File: config.mk
export PLATFORM = ihp-sg13g2
export DESIGN_NAME = crc5_tx
export DESIGN_NICKNAME = d
export VERILOG_FILES = /design/src/rtl/usb_pkg.sv /design/src/rtl/crc5_tx.sv
export SDC_FILE = /design/constraint.sdc
export NUM_CORES = 1
export LEC_CHECK = 0
export ABC_AREA = 1
export BUFFER_PORTS_ARGS = -buffer_cell sg13g2_buf_1
export CAP_MARGIN = 20
export CORE_UTILIZATION = 30
export CTS_CLUSTER_SIZE = 8
export DETAILED_ROUTE_END_ITERATION = 12
export GPL_TIMING_DRIVEN = 0
export PLACE_DENSITY = 0.57
export SYNTH_ARGS = -nofsm -noshare
export SYNTH_HDL_FRONTEND = slang
export SYNTH_SLANG_ARGS = --single-unit
File: constraint.sdc
create_clock -name clk -period 1.2 [get_ports clk]
set_input_delay 0.06 -clock clk [delete_from_list [all_inputs] [get_ports clk]]
set_output_delay 0.06 -clock clk [all_outputs]
set_load 0.01 [all_outputs]
File: src/rtl/usb_pkg.sv
// Shared USB definitions: CRC5 constants, TX CRC5 state type, and the
// single next-remainder function used by both the RX checker and TX generator.
package usb_pkg;

  localparam logic [4:0]  CRC5_INIT      = 5'b11111;
  localparam logic [4:0]  CRC5_POLY      = 5'b00101;
  localparam logic [4:0]  CRC5_RESIDUAL  = 5'b01100;
  localparam int unsigned TOKEN_CRC_BITS = 11;

  typedef enum logic [1:0] {
    IDLE = 2'd0,
    DATA = 2'd1,
    CRC  = 2'd2,
    DONE = 2'd3
  } crc5_tx_state_t;

  // One serial CRC5 step: shift left, fold in the taps when the outgoing
  // MSB differs from the incoming bit.
  function automatic logic [4:0] crc5_step(
    input logic [4:0] crc,
    input logic       b,
    input logic [4:0] poly = CRC5_POLY
  );
    logic fb;
    fb = crc[4] ^ b;
    return {crc[3:0], 1'b0} ^ (fb ? poly : 5'b00000);
  endfunction

endpackage

File: src/rtl/crc5_tx.sv
// Transmit-side USB CRC5 generator/appender. Payload bits pass straight
// through to the encoder while the remainder accumulates; the inverted
// remainder is then shifted out MSB first. The encoder paces every bit
// with shift_en.
module crc5_tx
  import usb_pkg::*;
#(
  parameter int unsigned DATA_BITS = TOKEN_CRC_BITS,
  parameter logic [4:0]  CRC_INIT  = CRC5_INIT,
  parameter logic [4:0]  CRC_POLY  = CRC5_POLY
) (
  input  logic clk,
  input  logic n_rst,
  input  logic start,
  input  logic abort,
  input  logic shift_en,
  input  logic data_bit,
  output logic tx_bit,
  output logic crc_phase,
  output logic data_req,
  output logic busy,
  output logic done
);

  localparam logic [4:0] LAST_DATA = 5'(DATA_BITS - 1);
  localparam logic [4:0] LAST_CRC  = 5'd4;

  if (DATA_BITS < 5 || DATA_BITS > 31) begin : g_bad_data_bits
    $error("crc5_tx: DATA_BITS must be in 5..31");
  end

  crc5_tx_state_t state;
  logic [4:0]     crc;
  logic [4:0]     cnt;

  // Frame sequencer and remainder register; abort overrides everything.
  always_ff @(posedge clk or negedge n_rst) begin
    if (!n_rst) begin
      state <= IDLE;
      crc   <= CRC_INIT;
      cnt   <= '0;
    end else if (abort) begin
      state <= IDLE;
      crc   <= CRC_INIT;
      cnt   <= '0;
    end else begin
      case (state)
        IDLE: begin
          if (start) begin
            crc   <= CRC_INIT;
            cnt   <= '0;
            state <= DATA;
          end
        end
        DATA: begin
          if (shift_en) begin
            crc <= crc5_step(crc, data_bit, CRC_POLY);
            if (cnt == LAST_DATA) begin
              cnt   <= '0;
              state <= CRC;
            end else begin
              cnt <= cnt + 5'd1;
            end
          end
        end
        CRC: begin
          if (shift_en) begin
            crc <= {crc[3:0], 1'b0};
            cnt <= cnt + 5'd1;
            if (cnt == LAST_CRC) begin
              state <= DONE;
            end
          end
        end
        DONE: begin
          crc   <= CRC_INIT;
          cnt   <= '0;
          state <= IDLE;
        end
        default: begin
          state <= IDLE;
          crc   <= CRC_INIT;
          cnt   <= '0;
        end
      endcase
    end
  end

  // Output decode; tx_bit in DATA is a zero-latency pass-through.
  always_comb begin
    tx_bit    = 1'b0;
    crc_phase = 1'b0;
    data_req  = 1'b0;
    busy      = 1'b0;
    done      = 1'b0;
    case (state)
      DATA: begin
        tx_bit   = data_bit;
        data_req = 1'b1;
        busy     = 1'b1;
      end
      CRC: begin
        tx_bit    = ~crc[4];
        crc_phase = 1'b1;
        busy      = 1'b1;
      end
      DONE: begin
        busy = 1'b1;
        done = 1'b1;
      end
      default: ;
    endcase
  end

endmodule

File: ihp-sg13g2_excerpts/config.mk
# From ihp-sg13g2/config.mk (excerpt)
# The design's config.mk overrides what is set with ?=.
export DONT_USE_CELLS += \
sg13g2_lgcp_1 \
sg13g2_sighold \
sg13g2_slgcp_1 \
sg13g2_dfrbp_2
export MIN_ROUTING_LAYER    ?= Metal2
export MAX_ROUTING_LAYER    ?= Metal5
File: ihp-sg13g2_excerpts/tech.lef
# From ihp-sg13g2/lef/sg13g2_tech.lef (excerpt)
LAYER Metal1
  TYPE ROUTING ;
  DIRECTION HORIZONTAL ;
  PITCH 0.42 ;
  WIDTH 0.16 ;
END Metal1
LAYER Metal2
  TYPE ROUTING ;
  DIRECTION VERTICAL ;
  PITCH 0.48 ;
  WIDTH 0.20 ;
END Metal2
LAYER Metal3
  TYPE ROUTING ;
  DIRECTION HORIZONTAL ;
  PITCH 0.42 ;
  WIDTH 0.20 ;
END Metal3
LAYER Metal4
  TYPE ROUTING ;
  DIRECTION VERTICAL ;
  PITCH 0.48 ;
  WIDTH 0.20 ;
END Metal4
LAYER Metal5
  TYPE ROUTING ;
  DIRECTION HORIZONTAL ;
  PITCH 0.42 ;
  WIDTH 0.20 ;
END Metal5
# From ihp-sg13g2/lef/sg13g2_stdcell.lef (excerpt)
SITE CoreSite
  CLASS CORE ;
  SIZE 0.48 BY 3.78 ;
END CoreSite
File: ihp-sg13g2_excerpts/setRC.tcl
# From ihp-sg13g2/setRC.tcl (excerpt)
# kohm/um and pF/um, for estimates until the routed wires are extracted.
set_layer_rc -layer Metal2 -resistance 2.53519E-03 -capacitance 1.69121E-04
set_layer_rc -layer Metal3 -resistance 1.54329E-03 -capacitance 1.82832E-04
set_layer_rc -layer Metal4 -resistance 6.31424E-04 -capacitance 1.66454E-04
set_layer_rc -layer Metal5 -resistance 6.84051E-04 -capacitance 8.57431E-05
set_wire_rc -signal -resistance 2.07259E-03 -capacitance 1.73072E-04
set_wire_rc -clock -resistance 2.48603E-03 -capacitance 1.44812E-04
File: ihp-sg13g2_excerpts/cells.lib
/* Parts of the Liberty data used for synthesis and timing (excerpt, values as in the source).
   Cells: for some kinds of gate, the type with the most instances after synthesis of the first run.
   Some cells of the worst setup path after synthesis of the first run are included. Delay tables
   are given for some arcs of that path, cut to the rows and columns near its slews and loads. Where
   several tables fit an arc's edges, the slowest sets its delay; tables that set no delay on this
   path are left out. Other cells, attributes and tables are omitted. */
/* ihp-sg13g2/lib/sg13g2_stdcell_typ_1p20V_25C.lib */
library (sg13g2_stdcell_typ_1p20V_25C) {
  delay_model : table_lookup;
  capacitive_load_unit (1,pf);
  leakage_power_unit : "1pW";
  time_unit : "1ns";
  voltage_unit : "1V";
  input_threshold_pct_fall : 50;
  input_threshold_pct_rise : 50;
  nom_temperature : 25;
  nom_voltage : 1.2;
  output_threshold_pct_fall : 50;
  output_threshold_pct_rise : 50;
  slew_lower_threshold_pct_fall : 20;
  slew_lower_threshold_pct_rise : 20;
  slew_upper_threshold_pct_fall : 80;
  slew_upper_threshold_pct_rise : 80;
  operating_conditions (sg13g2_stdcell_typ_1p20V_25C) {
    process : 1;
    temperature : 25;
    voltage : 1.2;
  }
  lu_table_template (TIMING_DELAY_7x7ds1) {
    variable_1 : input_net_transition;
    variable_2 : total_output_net_capacitance;
  }
  cell (sg13g2_a21oi_2) {
    area : 14.5152;
    pin (Y) {
      direction : "output";
      function : "!((A1*A2)+B1)";
      timing () {
        related_pin : "A1";
        timing_sense : negative_unate;
        timing_type : combinational;
        cell_rise (TIMING_DELAY_7x7ds1) {
          index_1 ("0.0966, 0.174");
          index_2 ("0.001, 0.0468");
          values ( \
            "0.0672979, 0.210893", \
            "0.0802396, 0.238021" \
          );
        }
      }
    }
    pin (A1) {
      direction : "input";
      capacitance : 0.00581304;
    }
    pin (A2) {
      direction : "input";
      capacitance : 0.00608028;
    }
    pin (B1) {
      direction : "input";
      capacitance : 0.00564011;
    }
  }
  cell (sg13g2_buf_8) {
    area : 23.5872;
    pin (X) {
      direction : "output";
      function : "A";
      timing () {
        related_pin : "A";
        timing_sense : positive_unate;
        timing_type : combinational;
        cell_rise (TIMING_DELAY_7x7ds1) {
          index_1 ("0.174, 0.3294, 0.6408");
          index_2 ("0.001, 0.1872");
          values ( \
            "0.118276, 0.194256", \
            "0.153844, 0.234287", \
            "0.202884, 0.292883" \
          );
        }
      }
    }
    pin (A) {
      direction : "input";
      capacitance : 0.00856578;
    }
  }
  cell (sg13g2_dfrbpq_1) {
    area : 48.9888;
    cell_leakage_power : 510.516;
    pin (Q) {
      direction : "output";
      function : "IQ";
      timing () {
        related_pin : "CLK";
        timing_sense : non_unate;
        timing_type : rising_edge;
        cell_rise (TIMING_DELAY_7x7ds1) {
          index_1 ("0.0186, 0.0966");
          index_2 ("0.001, 0.0234, 0.039");
          values ( \
            "0.156312, 0.221556, 0.264872", \
            "0.193883, 0.259702, 0.303134" \
          );
        }
      }
    }
    pin (CLK) {
      direction : "input";
      capacitance : 0.00276968;
    }
    pin (D) {
      direction : "input";
      capacitance : 0.00141962;
    }
    pin (RESET_B) {
      direction : "input";
      capacitance : 0.00508666;
    }
    ff (IQ,IQN) {
      clear : "RESET_B'";
      clocked_on : "CLK";
      next_state : "D";
    }
  }
  cell (sg13g2_inv_1) {
    area : 5.4432;
    cell_leakage_power : 63.0032;
    pin (Y) {
      direction : "output";
      function : "!(A)";
    }
    pin (A) {
      direction : "input";
      capacitance : 0.00286745;
    }
  }
  cell (sg13g2_inv_4) {
    area : 10.8864;
    pin (Y) {
      direction : "output";
      function : "!(A)";
      timing () {
        related_pin : "A";
        timing_sense : negative_unate;
        timing_type : combinational;
        cell_fall (TIMING_DELAY_7x7ds1) {
          index_1 ("0.0966, 0.174");
          index_2 ("0.001, 0.0936");
          values ( \
            "0.0319803, 0.117677", \
            "0.0399339, 0.151627" \
          );
        }
      }
    }
    pin (A) {
      direction : "input";
      capacitance : 0.0112211;
    }
  }
  cell (sg13g2_nand2_1) {
    area : 7.2576;
    cell_leakage_power : 81.2456;
    pin (Y) {
      direction : "output";
      function : "!(A*B)";
    }
    pin (A) {
      direction : "input";
      capacitance : 0.00288593;
    }
    pin (B) {
      direction : "input";
      capacitance : 0.00297812;
    }
  }
  cell (sg13g2_nand3_1) {
    area : 9.072;
    pin (Y) {
      direction : "output";
      function : "!(A*B*C)";
      timing () {
        related_pin : "A";
        timing_sense : negative_unate;
        timing_type : combinational;
        cell_fall (TIMING_DELAY_7x7ds1) {
          index_1 ("0.0186, 0.0966");
          index_2 ("0.001, 0.0234");
          values ( \
            "0.0439296, 0.180243", \
            "0.0694206, 0.217081" \
          );
        }
      }
    }
    pin (A) {
      direction : "input";
      capacitance : 0.00287977;
    }
    pin (B) {
      direction : "input";
      capacitance : 0.00300949;
    }
    pin (C) {
      direction : "input";
      capacitance : 0.00297917;
    }
  }
  cell (sg13g2_nor2_1) {
    area : 7.2576;
    cell_leakage_power : 82.9235;
    pin (Y) {
      direction : "output";
      function : "!(A+B)";
    }
    pin (A) {
      direction : "input";
      capacitance : 0.00304068;
    }
    pin (B) {
      direction : "input";
      capacitance : 0.00291906;
    }
  }
  cell (sg13g2_o21ai_1) {
    area : 9.072;
    cell_leakage_power : 126.64;
    pin (Y) {
      direction : "output";
      function : "!((A1+A2)*B1)";
      timing () {
        related_pin : "B1";
        timing_sense : negative_unate;
        timing_type : combinational;
        when : "(!A1 * A2)";
        cell_rise (TIMING_DELAY_7x7ds1) {
          index_1 ("0.0186, 0.0966, 0.174");
          index_2 ("0.001, 0.0234");
          values ( \
            "0.0262113, 0.103863", \
            "0.049992, 0.147256", \
            "0.0625123, 0.18345" \
          );
        }
      }
    }
    pin (A1) {
      direction : "input";
      capacitance : 0.00337155;
    }
    pin (A2) {
      direction : "input";
      capacitance : 0.0033406;
    }
    pin (B1) {
      direction : "input";
      capacitance : 0.00320963;
    }
  }
}
The excerpt's cells in the synthesized netlist of the first run
- cells by type (cell type ; number ; area of all instances (um^2)):
    nand2_1 ; 15 ; 108.9
    inv_1 ; 14 ; 76.2
    dfrbpq_1 ; 12 ; 587.9
    nand3_1 ; 11 ; 99.8
    o21ai_1 ; 8 ; 72.6
    nor2_1 ; 8 ; 58.1
    a21oi_2 ; 2 ; 29.0
    buf_8 ; 1 ; 23.6
    inv_4 ; 1 ; 10.9
    types not in the excerpt (10) ; 20 ; 223.2
    total ; 92 ; 1290.0

Worst setup path after synthesis of the first run, arc by arc
Ideal clock, no wire load.
- path type: register -> register
- clock arrival at the launching flip-flop: 0.0000 ns
- arcs (cell type ; arc ; edge in and out ; slew at the input (ns) ; fanout ; load (pF) ; cell delay (ns)):
    dfrbpq_1 ; CLK to Q ; rise to rise ; 0.0000 ; 5 ; 0.0264 ; 0.2209
    inv_4 ; A to Y ; rise to fall ; 0.1153 ; 2 ; 0.0083 ; 0.0412
    nand2_2 ; A to Y ; fall to rise ; 0.0281 ; 5 ; 0.0188 ; 0.0496
    a21oi_2 ; A2 to Y ; rise to fall ; 0.0580 ; 9 ; 0.0292 ; 0.1175
    a21oi_2 ; A1 to Y ; fall to rise ; 0.1037 ; 9 ; 0.0434 ; 0.2026
    buf_8 ; A to X ; rise to rise ; 0.2034 ; 10 ; 0.0324 ; 0.1380
    nand3_1 ; A to Y ; rise to fall ; 0.0378 ; 1 ; 0.0031 ; 0.0634
    o21ai_1 ; B1 to Y ; fall to rise ; 0.0671 ; 1 ; 0.0014 ; 0.0426
- arrival: 0.8758 ns
- data required time: 1.0735 ns
- setup slack: 0.1977 ns

==> impl_metrics.tcl, run 1 <==
set metrics [dict create \
    gr-usage-all-layers_pct 3.416 \
    p_switching_mw 0.4227 \
    rows 16 \
    hold_violations 0 \
    fmax_mhz 899.0 \
    setup_ws_ns 0.08760 \
    nets 125 \
    initial_core_util_pct 32.67 \
    status "complete, no violations" \
    cellLeakagePower_nw 154.8 \
    chipHeight_um 100.6 \
    p_seq_share_pct 52.1 \
    n_tap_cell 0 \
    first_global_vias 665 \
    crit_required_ns 1.25 \
    intPower_mw 0.9457 \
    insertion_delay_ns 0.17 \
    endpoint "state[1]" \
    cts_buffers 3 \
    pwr-share-clk_pct 9.4 \
    design.die.area_um2 10120 \
    ioPinCount 11 \
    io_buffer_count 10 \
    grt_pass1_wl_um 3808 \
    total_power_mw 1.369 \
    mostFrequentLayoutCell "buf_1" \
    grt.overflow.total 0 \
    die_width_um 100.6 \
    cap_violations 0 \
    ant_nets 0 \
    period_share_pct 92.70 \
    crit_path_cell_trace "inv_4 -> nand2_2 -> a21oi_2 -> buf_8 -> a21oi_2 -> buf_8 -> buf_8 -> buf_4 -> nand3_1 -> nand2_1" \
    holdBufCountCts 0 \
    critPathKind "flip-flop to flip-flop" \
    synth_area_um2 1290 \
    yosysWarnings 1 \
    clock_path_buffers 2 \
    cp_max_fo 8 \
    tightest_slew_ns 0.2317 \
    first_iter_violations 59 \
    end_kind "flip-flop" \
    crit-reg2reg-launch "state[0]" \
    wirelength_um 2312 \
    ys_types 19 \
    regToRegEndpoint "state[1]" \
    clk_pin_slew_ns 0.06 \
    drc_errors 0 \
    cts-root-buf "buf_2" \
    gp_congestion 0.4355 \
    powerDensity_nw_per_um2 891.6 \
    drive_gt1_share_pct 19.66 \
    vdd_drop_max_mv 4.521 \
    diodes 0 \
    drtPass1Iterations 4 \
    numClockSinks 12 \
    synth_cells 92 \
    arrival_ns 1.17 \
    via_count 635 \
    core-area_um2 3948 \
    crit_path_start "state[0]" \
    mostFrequentLayoutCells "buf_1 (18), nand2_1 (15), inv_1 (14)" \
    switching_share_pct 30.89 \
    ys_ff_latch 12 \
    rr_worst_depth 10 \
    cpMostUsedCell "buf_8" \
    wl_per_cell_um 19.76 \
    drv_fanout 0 \
    cpMaxStageDelayCell "dfrbpq_2" \
    syn_to_final_growth_pct 18.99 \
    place_ws_ns -0.2894 \
    slew_viol_final 0 \
    fin_util_pct 38.88 \
    grt_max_degree 9 \
    max_stage_delay_ns 0.23 \
    setup_violations 0 \
    dp_hpwl_um 1714 \
    slew_headroom_pct 90.76 \
    layout_min_cycle_time_ns 1.112 \
    cts_tree "built" \
    combinationalPowerShare_pct 38.5 \
    hold_path.class "primary input to flip-flop" \
    antenna_found_initial 0 \
    via_per_inst 5.427 \
    clock_skew_ns 0.0009666 \
    avgSynthCellArea_um2 14.02 \
    synth_nets 98 \
    cp-start-kind "flip-flop" \
    h-tree-depth 1 \
    synth_seq_area_share_pct 45.57 \
    r2r_slack_ns 0.09 \
]
[flip-flops by register name, summed over array words and instances, names as in the netlist]
name,count
crc,5
state,2
cnt,5
[area by class of cell]
cell class,count,area (um^2)
Multi-Input combinational cell,61,577.0
Sequential cell,12,591.5
Clock buffer,3,27.22
Fill cell,269,2413
Buffer,1,23.59
Inverter,18,108.9
Timing Repair Buffer,22,206.8
[synth_stat cells, drive strengths merged]
master  number  area [um^2]
nand2       18        141.5
xnor2        4        58.06
nand4        1        10.89
nand3       11        99.79
inv         18        108.9
nor3         3        34.47
nand2b       1        14.52
a21o         1        12.70
nor2         9        68.95
dfrbpq      12        587.9
buf          1        23.59
o21ai        8        72.58
a21oi        5        56.25
[power groups by stage]
stage	clock [mW]	combinational, mW	sequential [mW]
finish	0.128	0.528	0.713
global route	0.153	0.591	0.719
CTS	0.135	0.461	0.714
detailed placement	0	0.422	0.724
global placement	0	0.396	0.721
floorplan	0	0.302	0.709
[stage by stage]
stage | hold slack [ns] | setup TNS [ns] | std cells | instance area [um^2]
final | 0.1717 | 0 | 117 | 1535
after floorplan | 0.1570 | 0 | 92 | 1290
after global routing | 0.1770 | -0.001139 | 117 | 1535
after CTS | 0.1635 | 0 | 111 | 1457
after detailed placement | 0.2848 | -1.811 | 107 | 1399
after global placement | 0.2811 | 0 | 102 | 1363
[per-layer routing]
metal | routed length (um) | global-route usage (%)
Metal2 | 1276 | 9.005
Metal3 | 1001 | 5.139
Metal5 | 0 | 0
Metal4 | 34 | 0
[logic make-up (layout without fill, tap and decap cells)]
kind of cell / after synthesis / in the layout / share of synthesized area, %
simple gates: 43 / 43 / 28.69
buf+inv: 19 / 44 / 10.27
xor+xnor: 4 / 4 / 4.501
compound gates: 14 / 14 / 10.97
flops: 12 / 12 / 45.57
[critical path, delay by kind of cell (launching register included)]
kind,cells,cell delay [ns]
simple gates,3,0.21
compound gates,2,0.17
flops,1,0.23
buf+inv,5,0.40
[what timing repair did]
action                                  in CTS  in global routing
resized for setup                            7                  4
endpoints found under the setup margin      12                  5
endpoints found under the hold margin        0                  0
pin swaps                                    0                  3
setup buffers                                1                  6
[worst min path at each step]
stage	from	end	cells after the start
final	abort	state[0]	4
after global routing	abort	state[0]	4
after CTS	abort	state[0]	4
after detailed placement	crc[2]	crc[2]	2
after global placement	crc[0]	crc[1]	2
after floorplan	n_rst	cnt[0]	0
No activity file was read; power rests on OpenSTA's default activity.
==> inputs of run 2 (changes only) <==
--- a/config.mk
+++ b/config.mk
@@ -6,13 +6,15 @@
 export NUM_CORES = 1
 export LEC_CHECK = 0
 export ABC_AREA = 1
-export BUFFER_PORTS_ARGS = -buffer_cell sg13g2_buf_1
 export CAP_MARGIN = 20
+export CORE_MARGIN = 35
 export CORE_UTILIZATION = 30
 export CTS_CLUSTER_SIZE = 8
 export DETAILED_ROUTE_END_ITERATION = 12
+export DONT_BUFFER_PORTS = 1
 export GPL_TIMING_DRIVEN = 0
-export PLACE_DENSITY = 0.57
+export PLACE_DENSITY = 0.54
+export SKIP_CTS_REPAIR_TIMING = 1
 export SYNTH_ARGS = -nofsm -noshare
 export SYNTH_HDL_FRONTEND = slang
 export SYNTH_SLANG_ARGS = --single-unit
==> impl_metrics.tcl, run 2 (synthesis gave the netlist of run 1 again) <==
set metrics [dict create \
    status "finished, violations left" \
    violations "max-fanout violations" \
    critPathKind "flip-flop to flip-flop" \
    ant_nets 0 \
    clock_path_buffers 2 \
    drive_gt1_share_pct 21.50 \
    pwr-share-clk_pct 9.8 \
    drtPass1Iterations 3 \
    combinationalPowerShare_pct 37.5 \
    clk_pin_slew_ns 0.07 \
    chipHeight_um 135.6 \
    powerDensity_nw_per_um2 907.5 \
    drv_fanout 1 \
    ioPinCount 11 \
    rsz0062_at_grt "false" \
    first_global_vias 609 \
    insertion_delay_ns 0.17 \
    end_kind "flip-flop" \
    cp_max_fo 8 \
    gp_congestion 0.4913 \
    period_share_pct 93.05 \
    cpMaxStageDelayCell "dfrbpq_2" \
    grt.overflow.total 0 \
    slew_headroom_pct 85.97 \
    routed-wl-metal4_um 10 \
    syn_to_final_growth_pct 15.47 \
    cap_violations 0 \
    p_switching_mw 0.4148 \
    via_per_inst 5.430 \
    gr-usage-all-layers_pct 1.807 \
    reg_top3 "cnt x5, crc x5, state x2" \
    holdWs_ns 0.09261 \
    core-area_um2 3948 \
    arrival_ns 1.17 \
    top_layer "Metal4" \
    crit_required_ns 1.25 \
    clock_skew_ns 0.005458 \
    setup_violations 0 \
    initial_core_util_pct 32.67 \
    regToRegEndpoint "cnt[3]" \
    intPower_mw 0.9369 \
    p_seq_share_pct 52.6 \
    design.die.area_um2 18380 \
    first_iter_violations 14 \
    fin_util_pct 37.73 \
    via_count 581 \
    io_buffer_count 0 \
    h-tree-depth 1 \
    diodes 0 \
    rr_worst_depth 10 \
    dp_hpwl_um 1847 \
    cellLeakagePower_nw 157.7 \
    die_width_um 135.6 \
    wirelength_um 2393 \
    design_area_um2 1490 \
    cp-start-kind "flip-flop" \
    cts-root-buf "buf_2" \
    nets 115 \
    numClockSinks 12 \
    rows 16 \
    max_stage_delay_ns 0.22 \
    fmax_mhz 895.5 \
    crit_path_start "state[0]" \
    r2r_slack_ns 0.08 \
    place_area_um2 1312 \
    crit_path_cell_trace "buf_1 -> nand2_2 -> a21oi_2 -> buf_8 -> a21oi_2 -> buf_8 -> buf_4 -> nand2b_2 -> xnor2_1 -> nor2_1" \
    mostFrequentLayoutCells "nand2_1 (15), inv_1 (14), nand3_1 (11)" \
    grt_pass1_wl_um 3592 \
    drc_errors 0 \
    endpoint "cnt[3]" \
    vdd_drop_max_mv 4.415 \
    hold_path.class "primary input to flip-flop" \
    antenna_found_initial 0 \
    wl_metal3_um 1105 \
    layout_min_cycle_time_ns 1.117 \
    cts_buffers 3 \
    n_tap_cell 0 \
    switching_share_pct 30.68 \
    total_power_mw 1.352 \
    cts_tree "built" \
    slew_viol_final 0 \
    hold_violations 0 \
    tightest_slew_ns 0.3517 \
    wl_per_cell_um 22.36 \
    crit-reg2reg-launch "state[0]" \
    grt_max_degree 13 \
    n_fill_cell 268 \
    mostFrequentLayoutCell "nand2_1" \
    wl_metal2_um 1277 \
]
## run 2: cell count changes in the layout (fill, tap and decap cells not counted), sizes merged
cell and change:
buf -12, dlygate4sd3 +2
## run 2: how the worst min path moves through the flow
stage | start | to | slack, ns | depth (start not counted)
2_1_floorplan | n_rst | cnt[0] | 0.16 | 0
3_3_place_gp | n_rst | cnt[2] | 0.17 | 0
3_5_place_dp | n_rst | crc[3] | 0.17 | 0
4_1_cts | n_rst | crc[4] | -0.02 | 0
5_1_grt | abort | crc[0] | 0.08 | 4
6_report | abort | crc[0] | 0.09 | 4
## run 2: final cells by class
cell class                      instances  area, um^2  area share (%)
Clock buffer                            3       27.22           1.827
Inverter                               18       108.9           7.308
Timing Repair Buffer                   12       161.5           10.84
Multi-Input combinational cell         61       577.0           38.73
Buffer                                  1       23.59           1.583
Sequential cell                        12       591.5           39.71
## run 2: routing by layer
layer	vias up	GRT usage (%)
Metal1	335	-
Metal2	244	4.021
Metal3	2	3.275
Metal4	0	0
Metal5	-	0
## run 2: power by group through the flow
stage	Combinational, mW	Clock [mW]	Sequential [mW]
global placement	0.371	0	0.721
global route	0.566	0.157	0.715
finish	0.508	0.133	0.712
floorplan	0.302	0	0.709
CTS	0.395	0.141	0.712
detailed placement	0.394	0	0.724
## run 2: metrics by stage
stage                     instances  setup slack, ns  TNS, ns
after floorplan                  92           0.1977        0
after CTS                        98          -0.3479   -2.500
after global placement           92          0.01945        0
final                           107          0.08337        0
after global routing            107         0.005045        0
after detailed placement         95          -0.3109   -2.078
## run 2: worst max-delay path: cells and delay by family (launching register included)
family                 cells  cell delay (ns)
AO/OA/AOI/OAI              2             0.16
XOR/XNOR                   1             0.09
buffers and inverters      4             0.38
flip-flops                 1             0.22
AND/OR/NAND/NOR            3             0.14
==> inputs of run 3 (changes only) <==
--- a/config.mk
+++ b/config.mk
@@ -14,6 +14,7 @@
 export DONT_BUFFER_PORTS = 1
 export GPL_TIMING_DRIVEN = 0
 export PLACE_DENSITY = 0.54
+export SETUP_SLACK_MARGIN = 0.4
 export SKIP_CTS_REPAIR_TIMING = 1
 export SYNTH_ARGS = -nofsm -noshare
 export SYNTH_HDL_FRONTEND = slang
==> impl_metrics.tcl, run 3 (synthesis gave the netlist of run 1 again) <==
set metrics [dict create \
    tns_ns 0 \
    setup_violations 0 \
    die_width_um 135.6 \
    clock_path_buffers 2 \
    drv_fanout 1 \
    via_per_inst 5.645 \
    gp_congestion 0.4907 \
    layout_min_cycle_time_ns 1.034 \
    diodes 0 \
    cts_tree "built" \
    slew_viol_final 0 \
    cp_max_fo 6 \
    arrival_ns 1.09 \
    core-area_um2 3948 \
    drtPass1Iterations 4 \
    mostFrequentLayoutCells "inv_1 (14), nand2_1 (12), nand3_1 (11), buf_1 (11), dfrbpq_1 (10)" \
    p_seq_share_pct 50.7 \
    dp_hpwl_um 1812 \
    pwr-share-clk_pct 10.6 \
    antenna_found_initial 0 \
    hold_end "state[0]" \
    initial_core_util_pct 32.67 \
    numClockSinks 12 \
    cp-start-kind "flip-flop" \
    vdd_drop_max_mv 3.822 \
    clock_skew_ns 0.005618 \
    hold_violations 0 \
    rows 16 \
    ioPinCount 11 \
    crit_path_start "state[0]" \
    tightest_slew_ns 0.3670 \
    powerDensity_nw_per_um2 919.7 \
    crit-reg2reg-launch "state[0]" \
    worstHoldStart "abort" \
    wl_per_cell_um 22.68 \
    cts-root-buf "buf_2" \
    end_kind "flip-flop" \
    status "finished, violations left" \
    drive_gt1_share_pct 22.73 \
    design.die.area_um2 18380 \
    combinationalPowerShare_pct 38.7 \
    p_switching_mw 0.4355 \
    hold_path.class "primary input to flip-flop" \
    place_area_um2 1319 \
    grt_pass1_wl_um 3463 \
    busiest_layer "Metal2" \
    grt.overflow.total 0 \
    max_stage_delay_ns 0.23 \
    clk_pin_slew_ns 0.07 \
    fmax_mhz 967.2 \
    rr_worst_depth 10 \
    via_count 621 \
    ant_nets 0 \
    metal3_usage_pct 2.725 \
    chipHeight_um 135.6 \
    cts_buffers 3 \
    violations "max-fanout violations" \
    grt.metal4_usage_pct 0 \
    rsz0062_at_grt "true" \
    crit_path_cell_trace "inv_4 -> nand2_2 -> a21oi_2 -> buf_8 -> a21oi_2 -> buf_8 -> buf_1 -> nand2b_2 -> xnor2_1 -> nor2_1" \
    first_iter_violations 12 \
    syn_to_final_growth_pct 18.71 \
    intPower_mw 0.9727 \
    grt_util_metal2_pct 4.368 \
    n_tap_cell 0 \
    h-tree-depth 1 \
    hold_depth 3 \
    slew_headroom_pct 85.36 \
    cellLeakagePower_nw 156.9 \
    wirelength_um 2495 \
    cap_violations 0 \
    drc_errors 0 \
    nets 117 \
    io_buffer_count 0 \
    first_global_vias 555 \
    critPathKind "flip-flop to flip-flop" \
    cpMaxStageDelayCell "dfrbpq_2" \
    insertion_delay_ns 0.17 \
    design_area_um2 1531 \
    holdWs_ns 0.01436 \
    period_share_pct 86.16 \
    grt_max_degree 13 \
    mostFrequentLayoutCell "inv_1" \
    regToRegEndpoint "cnt[3]" \
    reg_top3 "cnt x5, crc x5, state x2" \
    switching_share_pct 30.92 \
    gr-usage-all-layers_pct 1.730 \
    r2r_slack_ns 0.17 \
    crit_required_ns 1.26 \
]
run 3: how the worst max path moves through the flow:
| stage | slack, ns | cells past startpoint | end |
|---|---|---|---|
| after CTS | -0.27 | 10 | crc[1] |
| after detailed placement | -0.24 | 10 | crc[3] |
| final | 0.17 | 10 | cnt[3] |
| after floorplan | 0.23 | 7 | crc[0] |
| after global placement | 0.05 | 8 | cnt[2] |
| after global routing | 0.1 | 10 | crc[1] |
run 3: per-layer routing:
metal   vias up  share of wire, %  wire length [um]
Metal1      340                 -                 -
Metal2      271                55              1383
Metal3       10                43              1082
Metal4        0               1.2                29
Metal5        -                 0                 0
run 3: metrics by stage:
stage	util [%]	instances	power, mW	setup slack [ns]
detailed placement	33.41	95	1.122	-0.2359
global route	38.79	110	1.485	0.09516
CTS	34.28	99	1.268	-0.2671
global placement	32.86	92	1.102	0.04818
floorplan	-	92	1.020	0.2297
finish	38.79	110	1.408	0.1661
run 3: final cells by class:
type / count / area [um^2]
plain buffers: 1 / 23.59
clock buffers: 4 / 34.47
fillers: 259 / 2417
inverters: 18 / 112.5
multi-input cells: 61 / 587.9
flip-flops and latches: 12 / 591.5
repair buffers: 14 / 181.4
run 3: power groups by stage:
stage / sequential (mW) / combinational [mW] / clock [mW]
after floorplan: 0.716 / 0.304 / 0
after global placement: 0.729 / 0.374 / 0
after global routing: 0.719 / 0.597 / 0.169
after detailed placement: 0.729 / 0.393 / 0
final: 0.714 / 0.545 / 0.150
after CTS: 0.715 / 0.395 / 0.158
run 3: worst max-delay path: cells and delay by family (launching register included):
family	cells	cell delay, ns
compound gates	2	0.16
xor+xnor	1	0.10
buf+inv	4	0.29
flops	1	0.23
simple gates	3	0.14
